File: src/rtl/learning_pkg.sv
// Shared state codes and constants for the piano learning-mode sequencer.
package learning_pkg;

  localparam logic [2:0] ST_IDLE    = 3'd0;
  localparam logic [2:0] ST_FETCH   = 3'd1;
  localparam logic [2:0] ST_WAIT    = 3'd2;
  localparam logic [2:0] ST_PLAY    = 3'd3;
  localparam logic [2:0] ST_GAP     = 3'd4;
  localparam logic [2:0] ST_ADVANCE = 3'd5;
  localparam logic [2:0] ST_DONE    = 3'd6;

  localparam int unsigned REST_NOTE = 0;

  localparam logic MODE_FREE   = 1'b0;
  localparam logic MODE_STRICT = 1'b1;

  function automatic int unsigned max3(input int unsigned a, input int unsigned b,
                                       input int unsigned c);
    int unsigned m;
    m = (a > b) ? a : b;
    return (m > c) ? m : c;
  endfunction

endpackage

File: src/rtl/learn_timer.sv
// Loadable down-counter; expired is registered and mirrors count==0.
module learn_timer #(
  parameter int unsigned W = 8
) (
  input  logic         clk,
  input  logic         rst,
  input  logic         load,
  input  logic [W-1:0] value,
  input  logic         enable,
  output logic         expired
);

  logic [W-1:0] count;

  // Holds at zero once reached, so it never wraps.
  always_ff @(posedge clk) begin
    if (rst) begin
      count   <= '0;
      expired <= 1'b1;
    end else if (load) begin
      count   <= value;
      expired <= (value == '0);
    end else if (enable && (count != '0)) begin
      count   <= count - W'(1);
      expired <= (count == W'(1));
    end
  end

endmodule

File: src/rtl/learning_sequencer.sv
// Learning-mode engine: waits for the matching key per note, plays it, then a gap.
module learning_sequencer
  import learning_pkg::*;
#(
  parameter int unsigned NOTE_W         = 4,
  parameter int unsigned DUR_W          = 26,
  parameter int unsigned ADDR_W         = 5,
  parameter int unsigned SONG_LEN       = 26,
  parameter int unsigned GAP_CYCLES     = 50000000,
  parameter int unsigned TIMEOUT_CYCLES = 500000000,
  parameter int unsigned MAX_TRIES      = 3,
  parameter int unsigned SCORE_W        = 8
) (
  input  logic              clk,
  input  logic              rst,
  input  logic              start,
  input  logic              mode,
  input  logic [NOTE_W-1:0] note_value,
  input  logic [DUR_W-1:0]  duration_value,
  input  logic [NOTE_W-1:0] user_input,
  input  logic              user_valid,
  output logic [ADDR_W-1:0] addr,
  output logic              key_on,
  output logic [NOTE_W-1:0] key,
  output logic [SCORE_W-1:0] score,
  output logic              hit,
  output logic              miss,
  output logic              busy,
  output logic              done
);

  localparam int unsigned CNT_W = max3(DUR_W, $clog2(GAP_CYCLES), $clog2(TIMEOUT_CYCLES));
  localparam int unsigned TRY_W = (MAX_TRIES < 2) ? 1 : $clog2(MAX_TRIES + 1);
  localparam logic [CNT_W-1:0] GAP_LOAD =
    (GAP_CYCLES == 0) ? '0 : CNT_W'(GAP_CYCLES - 1);
  localparam logic [CNT_W-1:0] TIMEOUT_LOAD =
    (TIMEOUT_CYCLES == 0) ? '0 : CNT_W'(TIMEOUT_CYCLES - 1);

  logic [2:0]         state, state_n;
  logic [ADDR_W-1:0]  addr_n;
  logic [SCORE_W-1:0] score_n;
  logic [TRY_W-1:0]   tries, tries_n, tries_inc;
  logic               mode_r, mode_n;
  logic [NOTE_W-1:0]  note_r, note_n, key_n;
  logic [DUR_W-1:0]   dur_r, dur_n;
  logic               key_on_n, hit_n, miss_n, busy_n, done_n;
  logic               tmr_load, tmr_en, tmr_expired;
  logic [CNT_W-1:0]   tmr_value;

  // A zero duration still sounds for one cycle.
  function automatic logic [CNT_W-1:0] play_len(input logic [DUR_W-1:0] d);
    return (d == '0) ? '0 : CNT_W'(d - DUR_W'(1));
  endfunction

  learn_timer #(.W(CNT_W)) u_timer (
    .clk     (clk),
    .rst     (rst),
    .load    (tmr_load),
    .value   (tmr_value),
    .enable  (tmr_en),
    .expired (tmr_expired)
  );

  always_ff @(posedge clk) begin
    if (rst) begin
      state  <= ST_IDLE;
      addr   <= '0;
      key_on <= 1'b0;
      key    <= '0;
      score  <= '0;
      hit    <= 1'b0;
      miss   <= 1'b0;
      busy   <= 1'b0;
      done   <= 1'b0;
      tries  <= '0;
      mode_r <= MODE_FREE;
      note_r <= '0;
      dur_r  <= '0;
    end else begin
      state  <= state_n;
      addr   <= addr_n;
      key_on <= key_on_n;
      key    <= key_n;
      score  <= score_n;
      hit    <= hit_n;
      miss   <= miss_n;
      busy   <= busy_n;
      done   <= done_n;
      tries  <= tries_n;
      mode_r <= mode_n;
      note_r <= note_n;
      dur_r  <= dur_n;
    end
  end

  always_comb begin
    state_n   = state;
    addr_n    = addr;
    score_n   = score;
    tries_n   = tries;
    mode_n    = mode_r;
    note_n    = note_r;
    dur_n     = dur_r;
    hit_n     = 1'b0;
    miss_n    = 1'b0;
    tmr_load  = 1'b0;
    tmr_value = '0;
    tmr_en    = 1'b0;
    tries_inc = (tries == '1) ? tries : tries + TRY_W'(1);

    case (state)
      ST_IDLE, ST_DONE: ;
      ST_FETCH: begin
        note_n   = note_value;
        dur_n    = duration_value;
        tmr_load = 1'b1;
        if (note_value == NOTE_W'(REST_NOTE)) begin
          state_n   = ST_PLAY;
          tmr_value = play_len(duration_value);
        end else begin
          state_n   = ST_WAIT;
          tmr_value = TIMEOUT_LOAD;
        end
      end
      ST_WAIT: begin
        tmr_en = 1'b1;
        // A press on the timeout cycle takes priority over the timeout.
        if (user_valid) begin
          if (user_input == note_r) begin
            hit_n     = 1'b1;
            score_n   = (score == '1) ? score : score + SCORE_W'(1);
            state_n   = ST_PLAY;
            tmr_load  = 1'b1;
            tmr_value = play_len(dur_r);
          end else begin
            miss_n  = 1'b1;
            tries_n = tries_inc;
            if ((mode_r == MODE_STRICT) && (32'(tries_inc) >= MAX_TRIES)) begin
              state_n = ST_ADVANCE;
            end
          end
        end else if ((mode_r == MODE_STRICT) && tmr_expired) begin
          miss_n  = 1'b1;
          state_n = ST_ADVANCE;
        end
      end
      ST_PLAY: begin
        tmr_en = 1'b1;
        if (tmr_expired) begin
          if (GAP_CYCLES == 0) begin
            state_n = ST_ADVANCE;
          end else begin
            state_n   = ST_GAP;
            tmr_load  = 1'b1;
            tmr_value = GAP_LOAD;
          end
        end
      end
      ST_GAP: begin
        tmr_en = 1'b1;
        if (tmr_expired) state_n = ST_ADVANCE;
      end
      ST_ADVANCE: begin
        tries_n = '0;
        if (addr == ADDR_W'(SONG_LEN - 1)) begin
          state_n = ST_DONE;
        end else begin
          addr_n  = addr + ADDR_W'(1);
          state_n = ST_FETCH;
        end
      end
      default: state_n = ST_IDLE;
    endcase

    // start from any state (re)launches the song from the first note.
    if (start) begin
      state_n = ST_FETCH;
      addr_n  = '0;
      score_n = '0;
      tries_n = '0;
      mode_n  = mode;
      hit_n   = 1'b0;
      miss_n  = 1'b0;
    end

    key_on_n = (state_n == ST_PLAY) && (note_n != NOTE_W'(REST_NOTE));
    key_n    = ((state_n == ST_PLAY) || (state_n == ST_GAP)) ? note_n : '0;
    busy_n   = (state_n != ST_IDLE) && (state_n != ST_DONE);
    done_n   = (state_n == ST_DONE);
  end

endmodule

File: config.mk
export PLATFORM = ihp-sg13g2
export DESIGN_NAME = learning_sequencer
export DESIGN_NICKNAME = d
export VERILOG_FILES = /design/src/rtl/learning_pkg.sv /design/src/rtl/learn_timer.sv /design/src/rtl/learning_sequencer.sv
export SDC_FILE = /design/constraint.sdc
export NUM_CORES = 1
export LEC_CHECK = 0
export ABC_AREA = 1
export BUFFER_PORTS_ARGS = -buffer_cell sg13g2_buf_1
export CAP_MARGIN = 20
export CORE_MARGIN = 25
export CORE_UTILIZATION = 35
export DETAILED_ROUTE_END_ITERATION = 12
export PLACE_DENSITY = 0.53
export SYNTH_ARGS = -nofsm -noshare
export SYNTH_HDL_FRONTEND = slang
export SYNTH_HIERARCHICAL = 1
export SYNTH_SLANG_ARGS = --single-unit
File: constraint.sdc
create_clock -name clk -period 2.5 [get_ports clk]
set_input_delay 0.625 -clock clk [delete_from_list [all_inputs] [get_ports clk]]
set_output_delay 0.625 -clock clk [all_outputs]
set_load 0.1 [all_outputs]
File: ihp-sg13g2_excerpts/config.mk
# Excerpt of ihp-sg13g2/config.mk
# A value set with ?= is a default, which the design's own settings replace.
export DONT_USE_CELLS += \
sg13g2_lgcp_1 \
sg13g2_sighold \
sg13g2_slgcp_1 \
sg13g2_dfrbp_2
export MIN_ROUTING_LAYER    ?= Metal2
export MAX_ROUTING_LAYER    ?= Metal5
File: ihp-sg13g2_excerpts/tech.lef
# Excerpt of ihp-sg13g2/lef/sg13g2_tech.lef
LAYER Metal2
  TYPE ROUTING ;
  DIRECTION VERTICAL ;
  PITCH 0.48 ;
  WIDTH 0.20 ;
END Metal2
LAYER Metal3
  TYPE ROUTING ;
  DIRECTION HORIZONTAL ;
  PITCH 0.42 ;
  WIDTH 0.20 ;
END Metal3
LAYER Metal4
  TYPE ROUTING ;
  DIRECTION VERTICAL ;
  PITCH 0.48 ;
  WIDTH 0.20 ;
END Metal4
LAYER Metal5
  TYPE ROUTING ;
  DIRECTION HORIZONTAL ;
  PITCH 0.42 ;
  WIDTH 0.20 ;
END Metal5
# Excerpt of ihp-sg13g2/lef/sg13g2_stdcell.lef
SITE CoreSite
  CLASS CORE ;
  SIZE 0.48 BY 3.78 ;
END CoreSite
File: ihp-sg13g2_excerpts/setRC.tcl
# Excerpt of ihp-sg13g2/setRC.tcl
# Resistance in kohm and capacitance in pF, per um of wire. Final timing uses extracted values instead.
set_layer_rc -layer Metal2 -resistance 2.53519E-03 -capacitance 1.69121E-04
set_layer_rc -layer Metal3 -resistance 1.54329E-03 -capacitance 1.82832E-04
set_layer_rc -layer Metal4 -resistance 6.31424E-04 -capacitance 1.66454E-04
set_layer_rc -layer Metal5 -resistance 6.84051E-04 -capacitance 8.57431E-05
set_wire_rc -signal -resistance 2.07259E-03 -capacitance 1.73072E-04
set_wire_rc -clock -resistance 2.48603E-03 -capacitance 1.44812E-04
File: ihp-sg13g2_excerpts/cells.lib
/* An excerpt, not the whole library; the values are those that the flow read. Cells: for some kinds
   of gate, the type with the most instances after synthesis of the first run. It also covers part
   of the worst setup path after layout of the first run. Some of that path's arcs have their delay
   table, with only the index points near the path's slews and loads. Other cells, attributes and
   tables are omitted. */
/* ihp-sg13g2/lib/sg13g2_stdcell_typ_1p20V_25C.lib */
library (sg13g2_stdcell_typ_1p20V_25C) {
  delay_model : table_lookup;
  capacitive_load_unit (1,pf);
  leakage_power_unit : "1pW";
  time_unit : "1ns";
  voltage_unit : "1V";
  nom_temperature : 25;
  nom_voltage : 1.2;
  operating_conditions (sg13g2_stdcell_typ_1p20V_25C) {
    process : 1;
    temperature : 25;
    voltage : 1.2;
  }
  lu_table_template (TIMING_DELAY_7x7ds1) {
    variable_1 : input_net_transition;
    variable_2 : total_output_net_capacitance;
  }
  cell (sg13g2_a21oi_1) {
    area : 9.072;
    cell_leakage_power : 114.477;
    pin (Y) {
      direction : "output";
      function : "!((A1*A2)+B1)";
      max_capacitance : 0.3;
    }
    pin (A1) {
      direction : "input";
      capacitance : 0.00301392;
      rise_capacitance : 0.00298592;
      fall_capacitance : 0.00304192;
    }
    pin (A2) {
      direction : "input";
      capacitance : 0.00304949;
      rise_capacitance : 0.00309582;
      fall_capacitance : 0.00300316;
    }
    pin (B1) {
      direction : "input";
      capacitance : 0.00287829;
      rise_capacitance : 0.0029488;
      fall_capacitance : 0.00280779;
    }
  }
  cell (sg13g2_buf_2) {
    area : 9.072;
    pin (X) {
      direction : "output";
      function : "A";
      max_capacitance : 0.6;
      timing () {
        related_pin : "A";
        timing_sense : positive_unate;
        timing_type : combinational;
        cell_fall (TIMING_DELAY_7x7ds1) {
          index_1 ("0.0186, 0.0966");
          index_2 ("0.001, 0.0468, 0.078");
          values ( \
            "0.0610477, 0.122568, 0.157706", \
            "0.0973287, 0.160149, 0.195372" \
          );
        }
      }
    }
    pin (A) {
      direction : "input";
      capacitance : 0.00261926;
      rise_capacitance : 0.002663;
      fall_capacitance : 0.00257552;
    }
  }
  cell (sg13g2_dfrbpq_1) {
    area : 48.9888;
    cell_leakage_power : 510.516;
    pin (Q) {
      direction : "output";
      function : "IQ";
      max_capacitance : 0.3;
      timing () {
        related_pin : "CLK";
        timing_sense : non_unate;
        timing_type : rising_edge;
        cell_fall (TIMING_DELAY_7x7ds1) {
          index_1 ("0.0186, 0.0966");
          index_2 ("0.001, 0.0234, 0.039");
          values ( \
            "0.154285, 0.209118, 0.243731", \
            "0.191894, 0.246853, 0.281603" \
          );
        }
      }
    }
    pin (CLK) {
      direction : "input";
      capacitance : 0.00276968;
      rise_capacitance : 0.00296935;
      fall_capacitance : 0.00253673;
    }
    pin (D) {
      direction : "input";
      capacitance : 0.00141962;
      rise_capacitance : 0.00140953;
      fall_capacitance : 0.00142972;
    }
    pin (RESET_B) {
      direction : "input";
      capacitance : 0.00508666;
      rise_capacitance : 0.00509659;
      fall_capacitance : 0.00507838;
    }
    ff (IQ,IQN) {
      clear : "RESET_B'";
      clocked_on : "CLK";
      next_state : "D";
    }
  }
  cell (sg13g2_inv_1) {
    area : 5.4432;
    cell_leakage_power : 63.0032;
    pin (Y) {
      direction : "output";
      function : "!(A)";
      max_capacitance : 0.3;
    }
    pin (A) {
      direction : "input";
      capacitance : 0.00286745;
      rise_capacitance : 0.0029192;
      fall_capacitance : 0.00281571;
    }
  }
  cell (sg13g2_nand2_1) {
    area : 7.2576;
    cell_leakage_power : 81.2456;
    pin (Y) {
      direction : "output";
      function : "!(A*B)";
      max_capacitance : 0.3;
      timing () {
        related_pin : "A";
        timing_sense : negative_unate;
        timing_type : combinational;
        cell_fall (TIMING_DELAY_7x7ds1) {
          index_1 ("0.0186, 0.0966, 0.174");
          index_2 ("0.001, 0.0234, 0.039");
          values ( \
            "0.0301493, 0.124142, 0.187883", \
            "0.0529312, 0.165599, 0.230177", \
            "0.0657727, 0.201198, 0.27019" \
          );
        }
      }
    }
    pin (A) {
      direction : "input";
      capacitance : 0.00288593;
      rise_capacitance : 0.00292764;
      fall_capacitance : 0.00284422;
    }
    pin (B) {
      direction : "input";
      capacitance : 0.00297812;
      rise_capacitance : 0.00309603;
      fall_capacitance : 0.0028602;
    }
  }
  cell (sg13g2_nand4_1) {
    area : 10.8864;
    pin (Y) {
      direction : "output";
      function : "!(A*B*C*D)";
      max_capacitance : 0.3;
      timing () {
        related_pin : "A";
        timing_sense : negative_unate;
        timing_type : combinational;
        cell_fall (TIMING_DELAY_7x7ds1) {
          index_1 ("0.0186, 0.0966");
          index_2 ("0.001, 0.0234, 0.039");
          values ( \
            "0.0571422, 0.23621, 0.358715", \
            "0.0832838, 0.269501, 0.392465" \
          );
        }
      }
    }
    pin (A) {
      direction : "input";
      capacitance : 0.00287103;
      rise_capacitance : 0.00290247;
      fall_capacitance : 0.00283958;
    }
    pin (B) {
      direction : "input";
      capacitance : 0.00301034;
      rise_capacitance : 0.00310698;
      fall_capacitance : 0.00291369;
    }
    pin (C) {
      direction : "input";
      capacitance : 0.00302907;
      rise_capacitance : 0.00313842;
      fall_capacitance : 0.00291972;
    }
    pin (D) {
      direction : "input";
      capacitance : 0.00299934;
      rise_capacitance : 0.00312127;
      fall_capacitance : 0.00287742;
    }
  }
  cell (sg13g2_nor2_1) {
    area : 7.2576;
    cell_leakage_power : 82.9235;
    pin (Y) {
      direction : "output";
      function : "!(A+B)";
      max_capacitance : 0.3;
    }
    pin (A) {
      direction : "input";
      capacitance : 0.00304068;
      rise_capacitance : 0.00301218;
      fall_capacitance : 0.00306918;
    }
    pin (B) {
      direction : "input";
      capacitance : 0.00291906;
      rise_capacitance : 0.00299277;
      fall_capacitance : 0.00284534;
    }
  }
  cell (sg13g2_nor4_2) {
    area : 21.7728;
    pin (Y) {
      direction : "output";
      function : "!(A+B+C+D)";
      max_capacitance : 0.6;
      timing () {
        related_pin : "B";
        timing_sense : negative_unate;
        timing_type : combinational;
        cell_rise (TIMING_DELAY_7x7ds1) {
          index_1 ("0.0186, 0.0966, 0.174");
          index_2 ("0.001, 0.0468");
          values ( \
            "0.106402, 0.381209", \
            "0.131772, 0.407908", \
            "0.148284, 0.429142" \
          );
        }
      }
    }
    pin (A) {
      direction : "input";
      capacitance : 0.00575888;
      rise_capacitance : 0.00569235;
      fall_capacitance : 0.0058254;
    }
    pin (B) {
      direction : "input";
      capacitance : 0.00571716;
      rise_capacitance : 0.00569981;
      fall_capacitance : 0.0057345;
    }
    pin (C) {
      direction : "input";
      capacitance : 0.00567206;
      rise_capacitance : 0.00570015;
      fall_capacitance : 0.00564397;
    }
    pin (D) {
      direction : "input";
      capacitance : 0.00553397;
      rise_capacitance : 0.00571868;
      fall_capacitance : 0.00534926;
    }
  }
  cell (sg13g2_o21ai_1) {
    area : 9.072;
    pin (Y) {
      direction : "output";
      function : "!((A1+A2)*B1)";
      max_capacitance : 0.3;
      timing () {
        related_pin : "A2";
        timing_sense : negative_unate;
        timing_type : combinational;
        cell_rise (TIMING_DELAY_7x7ds1) {
          index_1 ("0.0186, 0.0966");
          index_2 ("0.001, 0.0234");
          values ( \
            "0.0584838, 0.216364", \
            "0.0878974, 0.251992" \
          );
        }
      }
    }
    pin (A1) {
      direction : "input";
      capacitance : 0.00337155;
      rise_capacitance : 0.00346418;
      fall_capacitance : 0.00327892;
    }
    pin (A2) {
      direction : "input";
      capacitance : 0.0033406;
      rise_capacitance : 0.00352754;
      fall_capacitance : 0.00315366;
    }
    pin (B1) {
      direction : "input";
      capacitance : 0.00320963;
      rise_capacitance : 0.00329962;
      fall_capacitance : 0.00311964;
    }
  }
}
The excerpt's cells in the synthesized netlist of the first run
{"cell": "nand2_1", "count": 187, "total_area_um2": 1357.2}
{"cell": "nor2_1", "count": 117, "total_area_um2": 849.1}
{"cell": "inv_1", "count": 89, "total_area_um2": 484.4}
{"cell": "dfrbpq_1", "count": 88, "total_area_um2": 4311.0}
{"cell": "a21oi_1", "count": 67, "total_area_um2": 607.8}
{"cell": "o21ai_1", "count": 63, "total_area_um2": 571.5}
{"cell": "nand4_1", "count": 10, "total_area_um2": 108.9}
{"cell": "buf_2", "count": 2, "total_area_um2": 18.1}
{"cell": "types not in the excerpt (23)", "count": 250, "total_area_um2": 2672.4}
{"cell": "all cells", "count": 873, "total_area_um2": 10980.5}

Cell delays on the worst setup path of the routed design of the first run
Extracted parasitics: loads include the wires, and delays are computed at the effective capacitance, not at the whole load.
{"block": "layout_launch", "kind": "flip-flop to flip-flop", "launch_clk_at_ns": 0.3007}
{"cell": "dfrbpq_1", "arc": "CLK to Q", "edges": "rise to fall", "wire_delay_in_ns": 0.0000, "input_transition_ns": 0.0290, "fanout": 3, "output_load_pF": 0.0175, "cell_delay_ns": 0.1996, "out_arrival_ns": 0.5003}
{"cell": "nor2_2", "arc": "A to Y", "edges": "fall to rise", "wire_delay_in_ns": 0.0001, "input_transition_ns": 0.0616, "fanout": 3, "output_load_pF": 0.0144, "cell_delay_ns": 0.0947, "out_arrival_ns": 0.5951}
{"cell": "nand4_1", "arc": "A to Y", "edges": "rise to fall", "wire_delay_in_ns": 0.0003, "input_transition_ns": 0.0805, "fanout": 1, "output_load_pF": 0.0049, "cell_delay_ns": 0.1097, "out_arrival_ns": 0.7051}
{"cell": "buf_2", "arc": "A to X", "edges": "fall to fall", "wire_delay_in_ns": 0.0000, "input_transition_ns": 0.0962, "fanout": 2, "output_load_pF": 0.0188, "cell_delay_ns": 0.1214, "out_arrival_ns": 0.8266}
{"cell": "nor3_2", "arc": "B to Y", "edges": "fall to rise", "wire_delay_in_ns": 0.0004, "input_transition_ns": 0.0424, "fanout": 4, "output_load_pF": 0.0197, "cell_delay_ns": 0.1562, "out_arrival_ns": 0.9832}
{"cell": "nand4_1", "arc": "D to Y", "edges": "rise to fall", "wire_delay_in_ns": 0.0004, "input_transition_ns": 0.1567, "fanout": 2, "output_load_pF": 0.0119, "cell_delay_ns": 0.2126, "out_arrival_ns": 1.1962}
{"cell": "nor2b_2", "arc": "A to Y", "edges": "fall to rise", "wire_delay_in_ns": 0.0002, "input_transition_ns": 0.1655, "fanout": 2, "output_load_pF": 0.0109, "cell_delay_ns": 0.0977, "out_arrival_ns": 1.2940}
{"cell": "nand3_1", "arc": "C to Y", "edges": "rise to fall", "wire_delay_in_ns": 0.0001, "input_transition_ns": 0.0824, "fanout": 2, "output_load_pF": 0.0118, "cell_delay_ns": 0.1455, "out_arrival_ns": 1.4396}
{"cell": "nand2_1", "arc": "A to Y", "edges": "fall to rise", "wire_delay_in_ns": 0.0002, "input_transition_ns": 0.1219, "fanout": 1, "output_load_pF": 0.0064, "cell_delay_ns": 0.0697, "out_arrival_ns": 1.5095}
{"cell": "nand2_2", "arc": "A to Y", "edges": "rise to fall", "wire_delay_in_ns": 0.0000, "input_transition_ns": 0.0536, "fanout": 4, "output_load_pF": 0.0261, "cell_delay_ns": 0.0969, "out_arrival_ns": 1.6065}
{"cell": "buf_2", "arc": "A to X", "edges": "fall to fall", "wire_delay_in_ns": 0.0009, "input_transition_ns": 0.0913, "fanout": 8, "output_load_pF": 0.0324, "cell_delay_ns": 0.1377, "out_arrival_ns": 1.7451}
{"cell": "nand2_1", "arc": "A to Y", "edges": "fall to rise", "wire_delay_in_ns": 0.0004, "input_transition_ns": 0.0626, "fanout": 1, "output_load_pF": 0.0036, "cell_delay_ns": 0.0434, "out_arrival_ns": 1.7888}
{"cell": "nand2_1", "arc": "A to Y", "edges": "rise to fall", "wire_delay_in_ns": 0.0000, "input_transition_ns": 0.0333, "fanout": 2, "output_load_pF": 0.0165, "cell_delay_ns": 0.1017, "out_arrival_ns": 1.8905}
{"cell": "nor4_2", "arc": "B to Y", "edges": "fall to rise", "wire_delay_in_ns": 0.0003, "input_transition_ns": 0.1038, "fanout": 1, "output_load_pF": 0.0042, "cell_delay_ns": 0.1528, "out_arrival_ns": 2.0436}
{"cell": "nand2_1", "arc": "A to Y", "edges": "rise to fall", "wire_delay_in_ns": 0.0000, "input_transition_ns": 0.1041, "fanout": 1, "output_load_pF": 0.0036, "cell_delay_ns": 0.0677, "out_arrival_ns": 2.1114}
{"cell": "nor2_1", "arc": "A to Y", "edges": "fall to rise", "wire_delay_in_ns": 0.0000, "input_transition_ns": 0.0476, "fanout": 1, "output_load_pF": 0.0065, "cell_delay_ns": 0.0837, "out_arrival_ns": 2.1951}
{"cell": "nand4_1", "arc": "A to Y", "edges": "rise to fall", "wire_delay_in_ns": 0.0001, "input_transition_ns": 0.0749, "fanout": 1, "output_load_pF": 0.0033, "cell_delay_ns": 0.0948, "out_arrival_ns": 2.2900}
{"cell": "nor2b_1", "arc": "B_N to Y", "edges": "fall to fall", "wire_delay_in_ns": 0.0000, "input_transition_ns": 0.0856, "fanout": 1, "output_load_pF": 0.0038, "cell_delay_ns": 0.0946, "out_arrival_ns": 2.3846}
{"cell": "o21ai_1", "arc": "A2 to Y", "edges": "fall to rise", "wire_delay_in_ns": 0.0000, "input_transition_ns": 0.0494, "fanout": 1, "output_load_pF": 0.0021, "cell_delay_ns": 0.0781, "out_arrival_ns": 2.4627}
{"block": "layout_path_end", "arrival_time_ns": 2.4628, "t_required_ns": 2.6742, "setup_slack_ns": 0.2114}

==> results of run 1 <==
==> state kept, by name, summed over array words and instances (netlist names) <==
| signal | flops |
|---|---|
| note_r | 4 |
| dur_r | 26 |
| mode_r | 1 |
| addr | 5 |
| done | 1 |
| hit | 1 |
| busy | 1 |
| tries | 2 |
| u_timer/count | 29 |
| miss | 1 |
| state | 3 |
| key_on | 1 |
| u_timer/expired | 1 |
| score | 8 |
| key | 4 |
==> final cells by class <==
cell class,instances,area (sq um)
Fill cell,2043,17400
Clock inverter,8,43.5
Inverter,90,492
Clock buffer,17,749
Multi-Input combinational cell,664,5900
Timing Repair Buffer,161,1190
Tie cell,88,639
Sequential cell,88,4310
==> cell usage in the layout (no fill, tap or decap), types with 10 or more instances in the layout <==
| cell type | count |
|---|---|
| nor2_2 | 11 |
| nor2_1 | 117 |
| xnor2_1 | 28 |
| nor2b_1 | 26 |
| tiehi | 88 |
| a21oi_1 | 67 |
| nand2b_1 | 19 |
| nand4_1 | 10 |
| nand2_2 | 16 |
| o21ai_1 | 63 |
| nand2_1 | 187 |
| nand3_1 | 28 |
| nor3_1 | 37 |
| inv_1 | 97 |
| buf_1 | 151 |
| dfrbpq_1 | 88 |
| buf_16 | 16 |
| nor4_1 | 14 |
==> through the flow <==
step,utilization (%),hold slack [ns],area (sq um)
after floorplan,-,0.264,11600
after global placement,40.6,0.285,12500
after detailed placement,40.6,0.291,12500
after CTS,43.2,0.298,13300
after global routing,43.4,0.325,13300
final,43.4,0.301,13300
==> per-layer routing <==
metal	vias up	global-route usage, %	share of wire [%]
Metal1	3273	-	-
Metal2	2483	14.3	52
Metal3	40	10.3	47
Metal4	0	0	1.1
Metal5	-	0	0
==> worst max path at each step <==
stage,depth (start not counted),startpoint,slack [ns],end
3_5_place_dp,17,duration_value[0],-0.06,u_timer/expired
3_3_place_gp,16,duration_value[11],-0.02,u_timer/expired
6_report,18,dur_r[0],0.21,u_timer/expired
4_1_cts,17,dur_r[0],0.11,u_timer/expired
5_1_grt,18,dur_r[1],-0.01,u_timer/expired
2_1_floorplan,17,duration_value[0],0.06,u_timer/expired
==> worst register-to-register path: stages (launching register included) <==
cell and delay, ns:
dfrbpq_1 0.20, nor2_2 0.09, nand4_1 0.11, buf_2 0.12
nor3_2 0.16, nand4_1 0.21, nor2b_2 0.10, nand3_1 0.15
nand2_1 0.07, nand2_2 0.10, buf_2 0.14, nand2_1 0.04
nand2_1 0.10, nor4_2 0.15, nand2_1 0.07, nor2_1 0.08
nand4_1 0.09, nor2b_1 0.09, o21ai_1 0.08
==> cell families after synthesis <==
family          after synthesis  share of synthesized area, %
compound gates              145                          12.5
xor+xnor                     36                          4.76
buf+inv                     119                          7.06
flops                        88                          39.3
other cells                   2                         0.132
simple gates                483                          36.3
==> power groups by stage <==
stage | sequential (mW) | clock (mW) | combinational [mW]
final | 2.05 | 1.45 | 0.606
after global routing | 2.05 | 1.55 | 0.691
after CTS | 2.05 | 1.49 | 0.599
after detailed placement | 2.07 | 0 | 0.596
after global placement | 2.07 | 0 | 0.596
after floorplan | 2.06 | 0 | 0.444
==> repair_timing <==
item,4_1_cts,5_1_grt
endpoints found under the setup margin,0,1
resized for setup,0,3
hold buffers,0,0
setup buffers,0,5
==> impl_results.md, run 1 <==
- Run status: finished with violations
- Violated checks: fanout limit
- CTS Sinks: 88
- Reg2reg setup slack: 0.21 ns
- Root buf cell: buf_8
- DR vias: a little under 6,000
- Global placement routability congestion: roughly 0.49
- Synth Register Bits: 88
- Worst Path Arrival: 2.46 ns
- Die Area: 0.0516 sq mm
- Top delay family on crit path: simple AND/OR/NAND/NOR gates
- GRT Util Overall: under 10%
- Tot Pwr: 4.10 mW
- Final setup vio count: 0
- DR WL/cell: about 20 um
- Crit-path max cell delay: 0.21 ns
- Final worst setup slack: about 0.21 ns
- Clk pwr share: 35.3%
- Setup Crit Path Kind: flop to flop
- Commonest cells post-synth: nand2_1 (187), nor2_1 (117), inv_1 (89)
- Finished Layout Cells: between 1,000 and 1,500
- Hold Crit Endpoint: u_timer/count[21]
- Max IR drop VDD: 4.50 mV
- Final Hold Viols: 0
- Most frequent CP cell: nand2_1
- Leakage power: 1120 nW
- # nets final: 1,149
- Max Clock Skew: 0.00777 ns
- Core Area: 0.0307 sq mm
- # rows: 46
- CTS tree: built
- Worst-Skew Late Latency: 0.31 ns
- Vias in the first global route: 6,084
- Type of origin of the critical path: flop
- # H-tree levels: 4
- Worst reg2reg startpoint: dur_r[0]
- Area of the mapped netlist: 0.0110 sq mm
- Internal: 3.20 mW
- Crit path required time: 2.67 ns
- Crit-path max FO: 8
- Largest net degree at the start of global routing: 17
- Share of cells above drive strength 1: 6.63%
- Slowest-stage cell, CP: nand4_1
- Synth Flop Type: dfrbpq_1
- Min-Delay Path Class: flop to flop
- First-pass GRT wire length: about 36 mm
- Drt via density: about 5.2
- Average size of a mapped cell: 12.6 sq um
- CTS buffer count: 17
- Max_slew headroom: between 80% and 90%
- Detail Placement HPWL: 18.5 mm
- CP endpoint kind: flop
- Psw: 898 uW
- Mapped Cells: approximately 870
- Fmax: 0.437 GHz
- RR Endpoint: u_timer/expired
- Die X: 227 um
- Drt total wl: 22.7 mm
- Hold path depth: 2
- Overflow after GRT: 0
- Top Ports: 61
- Post-synthesis sequential area ratio: 39.3%
- Routed Metal2 length: 11.9 mm
- Number of port buffers: 60
- Pins over their fanout limit: 1
- Max-slew violations: 0
- CTS clock-pin slew for the worst setup and hold paths: ~0.03 ns
- Fin Setup TNS: 0 ns
- Initial core utilization: 35.8%
- Count leader, synth: nand2_1
- Initial antenna violation count: 0
- Worst-path cell chain: nor2_2 -> nand4_1 -> buf_2 -> nor3_2 -> nand4_1 -> nor2b_2 -> nand3_1 -> nand2_1 -> nand2_2 -> buf_2 -> nand2_1 -> nand2_1 -> nor4_2 -> nand2_1 -> nor2_1 -> nand4_1 -> nor2b_1 -> o21ai_1
- R2R cell count: 18
- Drt pass-1 iters: 4
- Placed cell count: 1,086
- Distinct cells, synth: 31
- Worst slew pin tran: 0.435 ns
- Die span in y: 227 um
- Longest Clk Path Bufs: 2
- Comb power frac: roughly 15%
- Pre-CTS WS: -0.0585 ns
- Synth area leaders: dfrbpq_1 (39%), nand2_1 (12%), nor2_1 (7.7%)
- Layout area overhead: 21.4%
- Yosys warns: 4
- Minimum clock period: between 2 and 2.5 ns
- Metal4 WL post-DR: 243 um
- Max cap viols: 0
- Metal3 Routed Length: 10.6 mm
- Ant diodes: 0
- Antenna Nets Post-Route: 0
- DRC Markers: 0
- Tapcell count: 0
- Synth top area share: around 39%
- Starting DRT DRC Count: 195
- Post-synth top area cell: dfrbpq_1
- Worst path buffer plus inverter count: 2
- Worst Hold Launch: u_timer/count[21]
- Fin crit share: 91.5%
- Flop pwr share: 49.9%
- Power per standard cell area: about 300 mW/mm^2
- Sw Share: 21.9%
Power figures use the tool's default switching activity.
==> run 2: changes to the inputs <==
--- a/config.mk
+++ b/config.mk
@@ -11,7 +11,8 @@
 export CORE_MARGIN = 25
 export CORE_UTILIZATION = 35
 export DETAILED_ROUTE_END_ITERATION = 12
-export PLACE_DENSITY = 0.53
+export PLACE_DENSITY = 0.51
+export RECOVER_POWER = 100
 export SYNTH_ARGS = -nofsm -noshare
 export SYNTH_HDL_FRONTEND = slang
 export SYNTH_HIERARCHICAL = 1
==> constraint.sdc (replaced) <==
create_clock -name clk -period 2.9 [get_ports clk]
set_input_delay 0.725 -clock clk [delete_from_list [all_inputs] [get_ports clk]]
set_output_delay 0.725 -clock clk [all_outputs]
set_load 0.1 [all_outputs]
==> run 2 against run 1 <==
Compared with the run above:
- the flow still finishes with violations (fanout limit)
- cell count decreased by 4.2%
- power fell by 14%
- clock-buffer cell count is the same
- via count shrank 2.0%
- clock power is 14% lower
- design area shrank 2.9%
- utilization shrank 1.2 points
- die area unchanged
- sequential cell count did not move
- register-to-register slack better by 0.43 ns
- critical path type is now input port to flop
==> impl_results.md, run 2 (synthesis gave the netlist of run 1 again) <==
- Fin crit share: between 80 and 90%
- Final Util: 42.1%
- Max cap viols: 0
- CTS buffer count: 17
- GR Util Metal3: 10.7%
- Tapcell count: 0
- # nets final: 1,102
- Most frequent CP cell: nor2_1
- Detail Placement HPWL: 18.6 mm
- FILL cells: 2,032
- Worst-Skew Late Latency: 0.30 ns
- Tot Pwr: 3.51 mW
- CTS hold repair buffers: 0
- Root buf cell: buf_8
- Hold_ws: 0.285 ns
- Share of cells above drive strength 1: under 10%
- Run status: finished with violations
- Longest Clk Path Bufs: 2
- Global placement routability congestion: 0.491
- Final worst setup slack: roughly 0.33 ns
- Sw Share: between 20% and 30%
- CTS resizes: 0
- DR vias: 5,680
- Metal2 Track Usage GR: between 10% and 20%
- # rows: 46
- Top delay family on crit path: simple AND/OR/NAND/NOR gates
- Drt total wl: 22.6 mm
- Biggest regs: u_timer/count (29), dur_r (26), score (8)
- Commonest non-fill, non-tap cell in the layout: nand2_1
- Max Clock Skew: 0.00562 ns
- Worst Path Arrival: around 2.7 ns
- CP endpoint kind: flop
- Pins over their fanout limit: 1
- Worst-path cell chain: buf_1 -> nor2_2 -> nand3_1 -> nor3_2 -> nand3_1 -> nor3_2 -> nand4_1 -> nand2_2 -> buf_1 -> nor2_1 -> nor2_1 -> nand2_1 -> nor4_1 -> nand2_1 -> nor2_1 -> nand4_1 -> nor2b_1 -> o21ai_1
- DRC Markers: 0
- Multi-input logic area: approximately 0.006 sq mm
- Metal4 Track Usage GR: 0%
- Crit-path max cell delay: 0.21 ns
- Core Area: 0.0307 sq mm
- Internal: 2.75 mW
- Reg2reg setup slack: 0.64 ns
- Slowest-stage cell, CP: nand3_1
- Initial core utilization: 35.8%
- Ant diodes: 0
- Antenna Nets Post-Route: 0
- Die Area: 0.0516 sq mm
- Power per standard cell area: roughly 270 mW/mm^2
- Pre-CTS WS: 0.0195 ns
- First-pass GRT wire length: 36.4 mm
- Max reg flops: 29
- Number of port buffers: 60
- Vias in the first global route: 6,005
- Die span in y: 227 um
- Drt via density: between 5 and 6
- Min-Delay Path Class: flop to flop
- # H-tree levels: 4
- CTS Sinks: 88
- Violated checks: fanout limit
- Type of origin of the critical path: input port
- Comb power frac: 14.4%
- Gr busiest metal: Metal2
- GRT Util Overall: 6.06%
- Overflow after GRT: 0
- Leakage power: roughly 1100 nW
- Register name with the most flops: u_timer/count
- RR Endpoint: u_timer/expired
- CTS tree: built
- RSZ-0062 raised after global routing: no
- Setup bufs post-CTS: 0
- Max_slew headroom: between 80 and 90%
- Drt pass-1 iters: 4
- Crit path required time: 3.07 ns
- Initial antenna violation count: 0
- Storage element area: between 0.004 and 0.005 sq mm
- Final Hold Viols: 0
- Worst slew pin tran: 0.437 ns
- Starting DRT DRC Count: between 100 and 150
- CTS clock-pin slew for the worst setup and hold paths: 0.03 ns
- Minimum clock period: 2.57 ns
- Largest net degree at the start of global routing: 17
- Layout area overhead: 17.9%
- Hold Crit Endpoint: u_timer/count[21]
- Worst path buffer plus inverter count: 2
- Clk pwr share: 35.3%
- Hold path depth: 2
- Final setup vio count: 0
- Fin Setup TNS: 0 ns
- Worst reg2reg startpoint: dur_r[0]
- Top Ports: 61
- DR WL/cell: 21.1 um
- Max-slew violations: 0
- Crit-path max FO: 6
- Psw: between 700 and 800 uW
- Setup Crit Path Kind: input port to flop
- Die X: 227 um
- R2R cell count: 17
- Worst Hold Launch: u_timer/count[21]
- Fmax: 0.389 GHz
- Max IR drop VDD: 3.50 mV
- Flop pwr share: 50.3%
- Commonest non-fill, non-tap cells in the layout: nand2_1 (187), nor2_1 (117), buf_1 (112)
-- run 2: cell type report --
| type | count | share of cell area [%] |
|---|---|---|
| tie cells | 88 | 4.93 |
| flip-flops and latches | 88 | 33.3 |
| clock buffers | 17 | 5.79 |
| clock inverters | 8 | 0.336 |
| repair buffers | 114 | 6.42 |
| multi-input cells | 664 | 45.4 |
| inverters | 90 | 3.80 |
-- run 2: routing by layer --
| layer | wire length, um | vias to the layer above |
|---|---|---|
| Metal1 | - | 3181 |
| Metal2 | 11500 | 2472 |
| Metal3 | 11000 | 27 |
| Metal4 | 108 | 0 |
| Metal5 | 0 | - |
-- run 2: through the flow --
stage	cells	cell area, sq um
detailed placement	1044	12200
CTS	1069	12900
finish	1069	12900
floorplan	959	11600
global route	1069	12900
global placement	1044	12200
-- run 2: power groups by stage --
stage	Combinational, mW	Sequential, mW	Clock [mW]
6_report	0.507	1.77	1.24
5_1_grt	0.576	1.77	1.32
4_1_cts	0.508	1.77	1.28
3_5_place_dp	0.506	1.78	0
3_3_place_gp	0.510	1.78	0
2_1_floorplan	0.383	1.78	0
-- run 2: how the worst max path moves through the flow --
stage | startpoint | depth (start not counted) | slack, ns | endpoint
finish | duration_value[0] | 18 | 0.33 | u_timer/expired
global route | duration_value[0] | 18 | 0.02 | u_timer/expired
CTS | duration_value[0] | 18 | 0.34 | u_timer/expired
detailed placement | duration_value[0] | 18 | 0.02 | u_timer/expired
global placement | duration_value[0] | 18 | 0.08 | u_timer/expired
floorplan | duration_value[0] | 17 | 0.36 | u_timer/expired
-- run 2: worst reg2reg max path, stage by stage (launching register included) --
cell and delay [ns]:
dfrbpq_1 0.20, nor2_2 0.10, nand4_1 0.18, nor3_2 0.14, nand4_1 0.19, nor2b_2 0.10
nand3_1 0.14, nand2_1 0.07, nand2_2 0.12, buf_2 0.14, nand2_1 0.04, nand2_1 0.08
nor4_1 0.17, nand2_1 0.10, nor2_1 0.09, nand4_1 0.09, nor2b_1 0.09, o21ai_1 0.08
==> run 3: changes to the inputs <==
--- a/config.mk
+++ b/config.mk
@@ -5,7 +5,6 @@
 export SDC_FILE = /design/constraint.sdc
 export NUM_CORES = 1
 export LEC_CHECK = 0
-export ABC_AREA = 1
 export BUFFER_PORTS_ARGS = -buffer_cell sg13g2_buf_1
 export CAP_MARGIN = 20
 export CORE_MARGIN = 25
==> run 3 against run 2 <==
Compared with the run above:
- design area barely moved
- power fell by 2.2%
- sequential share of layout area hardly changed
- largest power group unchanged
- area after synthesis grew 2.7%
- critical endpoint unchanged
- the run still ends with fanout limit unresolved
==> impl_results.md, run 3 <==
- Run status: finished with violations
- Violated checks: fanout limit
- Placed cell count: about 940
- CTS tree: built
- Top Ports: 61
- Root buf cell: buf_8
- Max cap viols: 0
- Post-synthesis sequential area ratio: a little under two fifths
- Ant diodes: 0
- Initial core utilization: 35.5%
- Flop pwr share: 51.3%
- Psw: 714 uW
- Max-slew violations: 0
- Leakage power: 1210 nW
- Type of origin of the critical path: input port
- Comb power frac: 13.0%
- Worst path buffer plus inverter count: 3
- Count leader, synth: a21oi_1
- Synth Flop Type: dfrbpq_1
- Area of the mapped netlist: about 0.011 sq mm
- Fin crit share: 85.8%
- Yosys warns: 4
- Longest Clk Path Bufs: 2
- Sw Share: 20.8%
- GRT Util Overall: between 6 and 7%
- Slowest-stage cell, CP: nand3b_1
- Pins over their fanout limit: 1
- Min-Delay Path Class: flop to flop
- DR vias: 5,799
- Worst slew pin tran: just under 0.6 ns
- Die span in y: 229 um
- Final setup vio count: 0
- Commonest non-fill, non-tap cells in the layout: buf_1 (118), a21oi_1 (91), dfrbpq_1 (88), tiehi (88), nand2_1 (83)
- Fmax: 0.402 GHz
- Crit-path max cell delay: 0.25 ns
- Pre-CTS WS: 0.117 ns
- Finished Layout Cells: roughly 960
- Max Clock Skew: between 0.003 and 0.004 ns
- Detail Placement HPWL: ~20 mm
- Minimum clock period: 2.49 ns
- Overflow after GRT: 0
- Tapcell count: 0
- First-pass GRT wire length: 38.9 mm
- Crit path required time: 3.08 ns
- Starting DRT DRC Count: 237
- Biggest regs: u_timer/count (29), dur_r (26), score (8)
- CTS Sinks: 88
- Distinct cells, synth: 37
- Final worst setup slack: 0.412 ns
- CTS clock-pin slew for the worst setup and hold paths: roughly 0.030 ns
- Number of port buffers: 60
- Die Area: 0.0527 sq mm
- Synth Register Bits: 88
- CTS buffer count: 17
- Synth top area share: 38.2%
- Largest net degree at the start of global routing: 17
- CP endpoint kind: flop
- DR WL/cell: 25.6 um
- CTS resizes: 0
- Core Area: 0.0317 sq mm
- Mapped Cells: 790
- Max IR drop VDD: 3.73 mV
- Drt via density: about 6.0
- Drt total wl: 24.6 mm
- Commonest cells post-synth: a21oi_1 (91), dfrbpq_1 (88), nand2_1 (83)
- Synth area leaders: dfrbpq_1 (38%), a21oi_1 (7.3%), nand2_1 (5.3%)
- Clk pwr share: 35.7%
- Fin Setup TNS: 0 ns
- Layout area overhead: 14.8%
- Crit-path max FO: 8
- Setup Crit Path Kind: input port to flop
- Internal: between 2 and 3 mW
- DRC Markers: 0
- Worst-path cell chain: buf_1 -> nor3_1 -> nand3b_1 -> or3_1 -> o21ai_1 -> buf_1 -> buf_1 -> o21ai_1 -> nor4_1 -> and4_1 -> a21oi_1 -> o21ai_1 -> mux2_1
- Average size of a mapped cell: 14.3 sq um
- Setup bufs post-CTS: 0
- Die X: 229 um
- Max reg flops: 29
- Global placement routability congestion: 0.510
- # rows: 47
- Worst-Skew Late Latency: 0.30 ns
- Vias in the first global route: roughly 6,000
- Antenna Nets Post-Route: 0
- Register name with the most flops: u_timer/count
- Post-synth top area cell: dfrbpq_1
- # H-tree levels: 4
- Drt pass-1 iters: 4
- Top delay family on crit path: simple AND/OR/NAND/NOR gates
- Worst Path Arrival: about 2.7 ns
- Commonest non-fill, non-tap cell in the layout: buf_1
- Final Hold Viols: 0
- Share of cells above drive strength 1: 3.22%
- # nets final: between 900 and 1,000
- RSZ-0062 raised after global routing: no
- CTS hold repair buffers: 0
- Max_slew headroom: 76.3%
- Initial antenna violation count: 0
- Power per standard cell area: 266 mW/mm^2
==> run 3: cell types whose count changed after synthesis, moves of 15 or more <==
cell	before	now
nand2_1	187	83
nor2_1	117	50
inv_1	89	40
or4_1	0	15
or2_1	1	17
a21oi_1	67	91
==> run 3: path summary, 6_finish.rpt <==
| check | slack, ns | depth (start not counted) | startpoint | endpoint |
|---|---|---|---|---|
| worst max register to register | 0.58 | 13 | dur_r[0] | u_timer/expired |
| worst min-delay path | 0.30 | 2 | dur_r[17] | dur_r[17] |
| worst min register to register | 0.30 | 2 | dur_r[17] | dur_r[17] |
| worst max-delay path | 0.41 | 13 | duration_value[4] | u_timer/expired |
==> run 3: routing by layer <==
metal	vias to the layer above	track usage, %	routed length [um]
Metal5	-	0	33
Metal4	4	0.0590	663
Metal3	82	11.2	11800
Metal2	2633	15.1	12100
Metal1	3080	-	-
==> run 3: tightest hold or removal path: cells and delay by family (launching register included) <==
family          cells  cell delay, ns
simple gates        1            0.03
compound gates      1            0.05
flops               1            0.17
==> run 3: kinds of logic (layout without fill, tap and decap cells) <==
kind of cell	Yosys count	in the layout	synth area share (%)
simple gates	369	369	31.6
compound gates	177	177	15.3
buf+inv	96	183	6.81
flops	88	88	38.2
xor+xnor	44	44	5.67
mux	14	14	2.25
other cells	2	88	0.129
==> run 3: metrics by stage <==
stage / power, mW / instance area, sq um / utilization [%] / hold WS, ns
final: 3.44 / 12900 / 40.8 / 0.298
after CTS: 3.48 / 13000 / 41.0 / 0.302
after global placement: 2.23 / 12200 / 38.5 / 0.289
after detailed placement: 2.22 / 12200 / 38.5 / 0.294
after global routing: 3.59 / 12900 / 40.8 / 0.320
after floorplan: 2.12 / 11900 / - / 0.278
==> run 3: layout make-up <==
| cell class | instances | area [sq um] |
|---|---|---|
| tie cells | 88 | 639 |
| repair buffers | 118 | 856 |
| multi-input cells | 604 | 6130 |
| inverters | 40 | 218 |
| clock inverters | 8 | 43.5 |
| clock buffers | 17 | 749 |
| fillers | 2072 | 18800 |
| flip-flops and latches | 88 | 4310 |
==> run 3: power by group through the flow <==
stage / sequential (mW) / clock (mW) / combinational [mW]
final: 1.76 / 1.23 / 0.447
after global routing: 1.77 / 1.32 / 0.502
after CTS: 1.76 / 1.26 / 0.451
after detailed placement: 1.78 / 0 / 0.448
after global placement: 1.78 / 0 / 0.451
after floorplan: 1.77 / 0 / 0.346
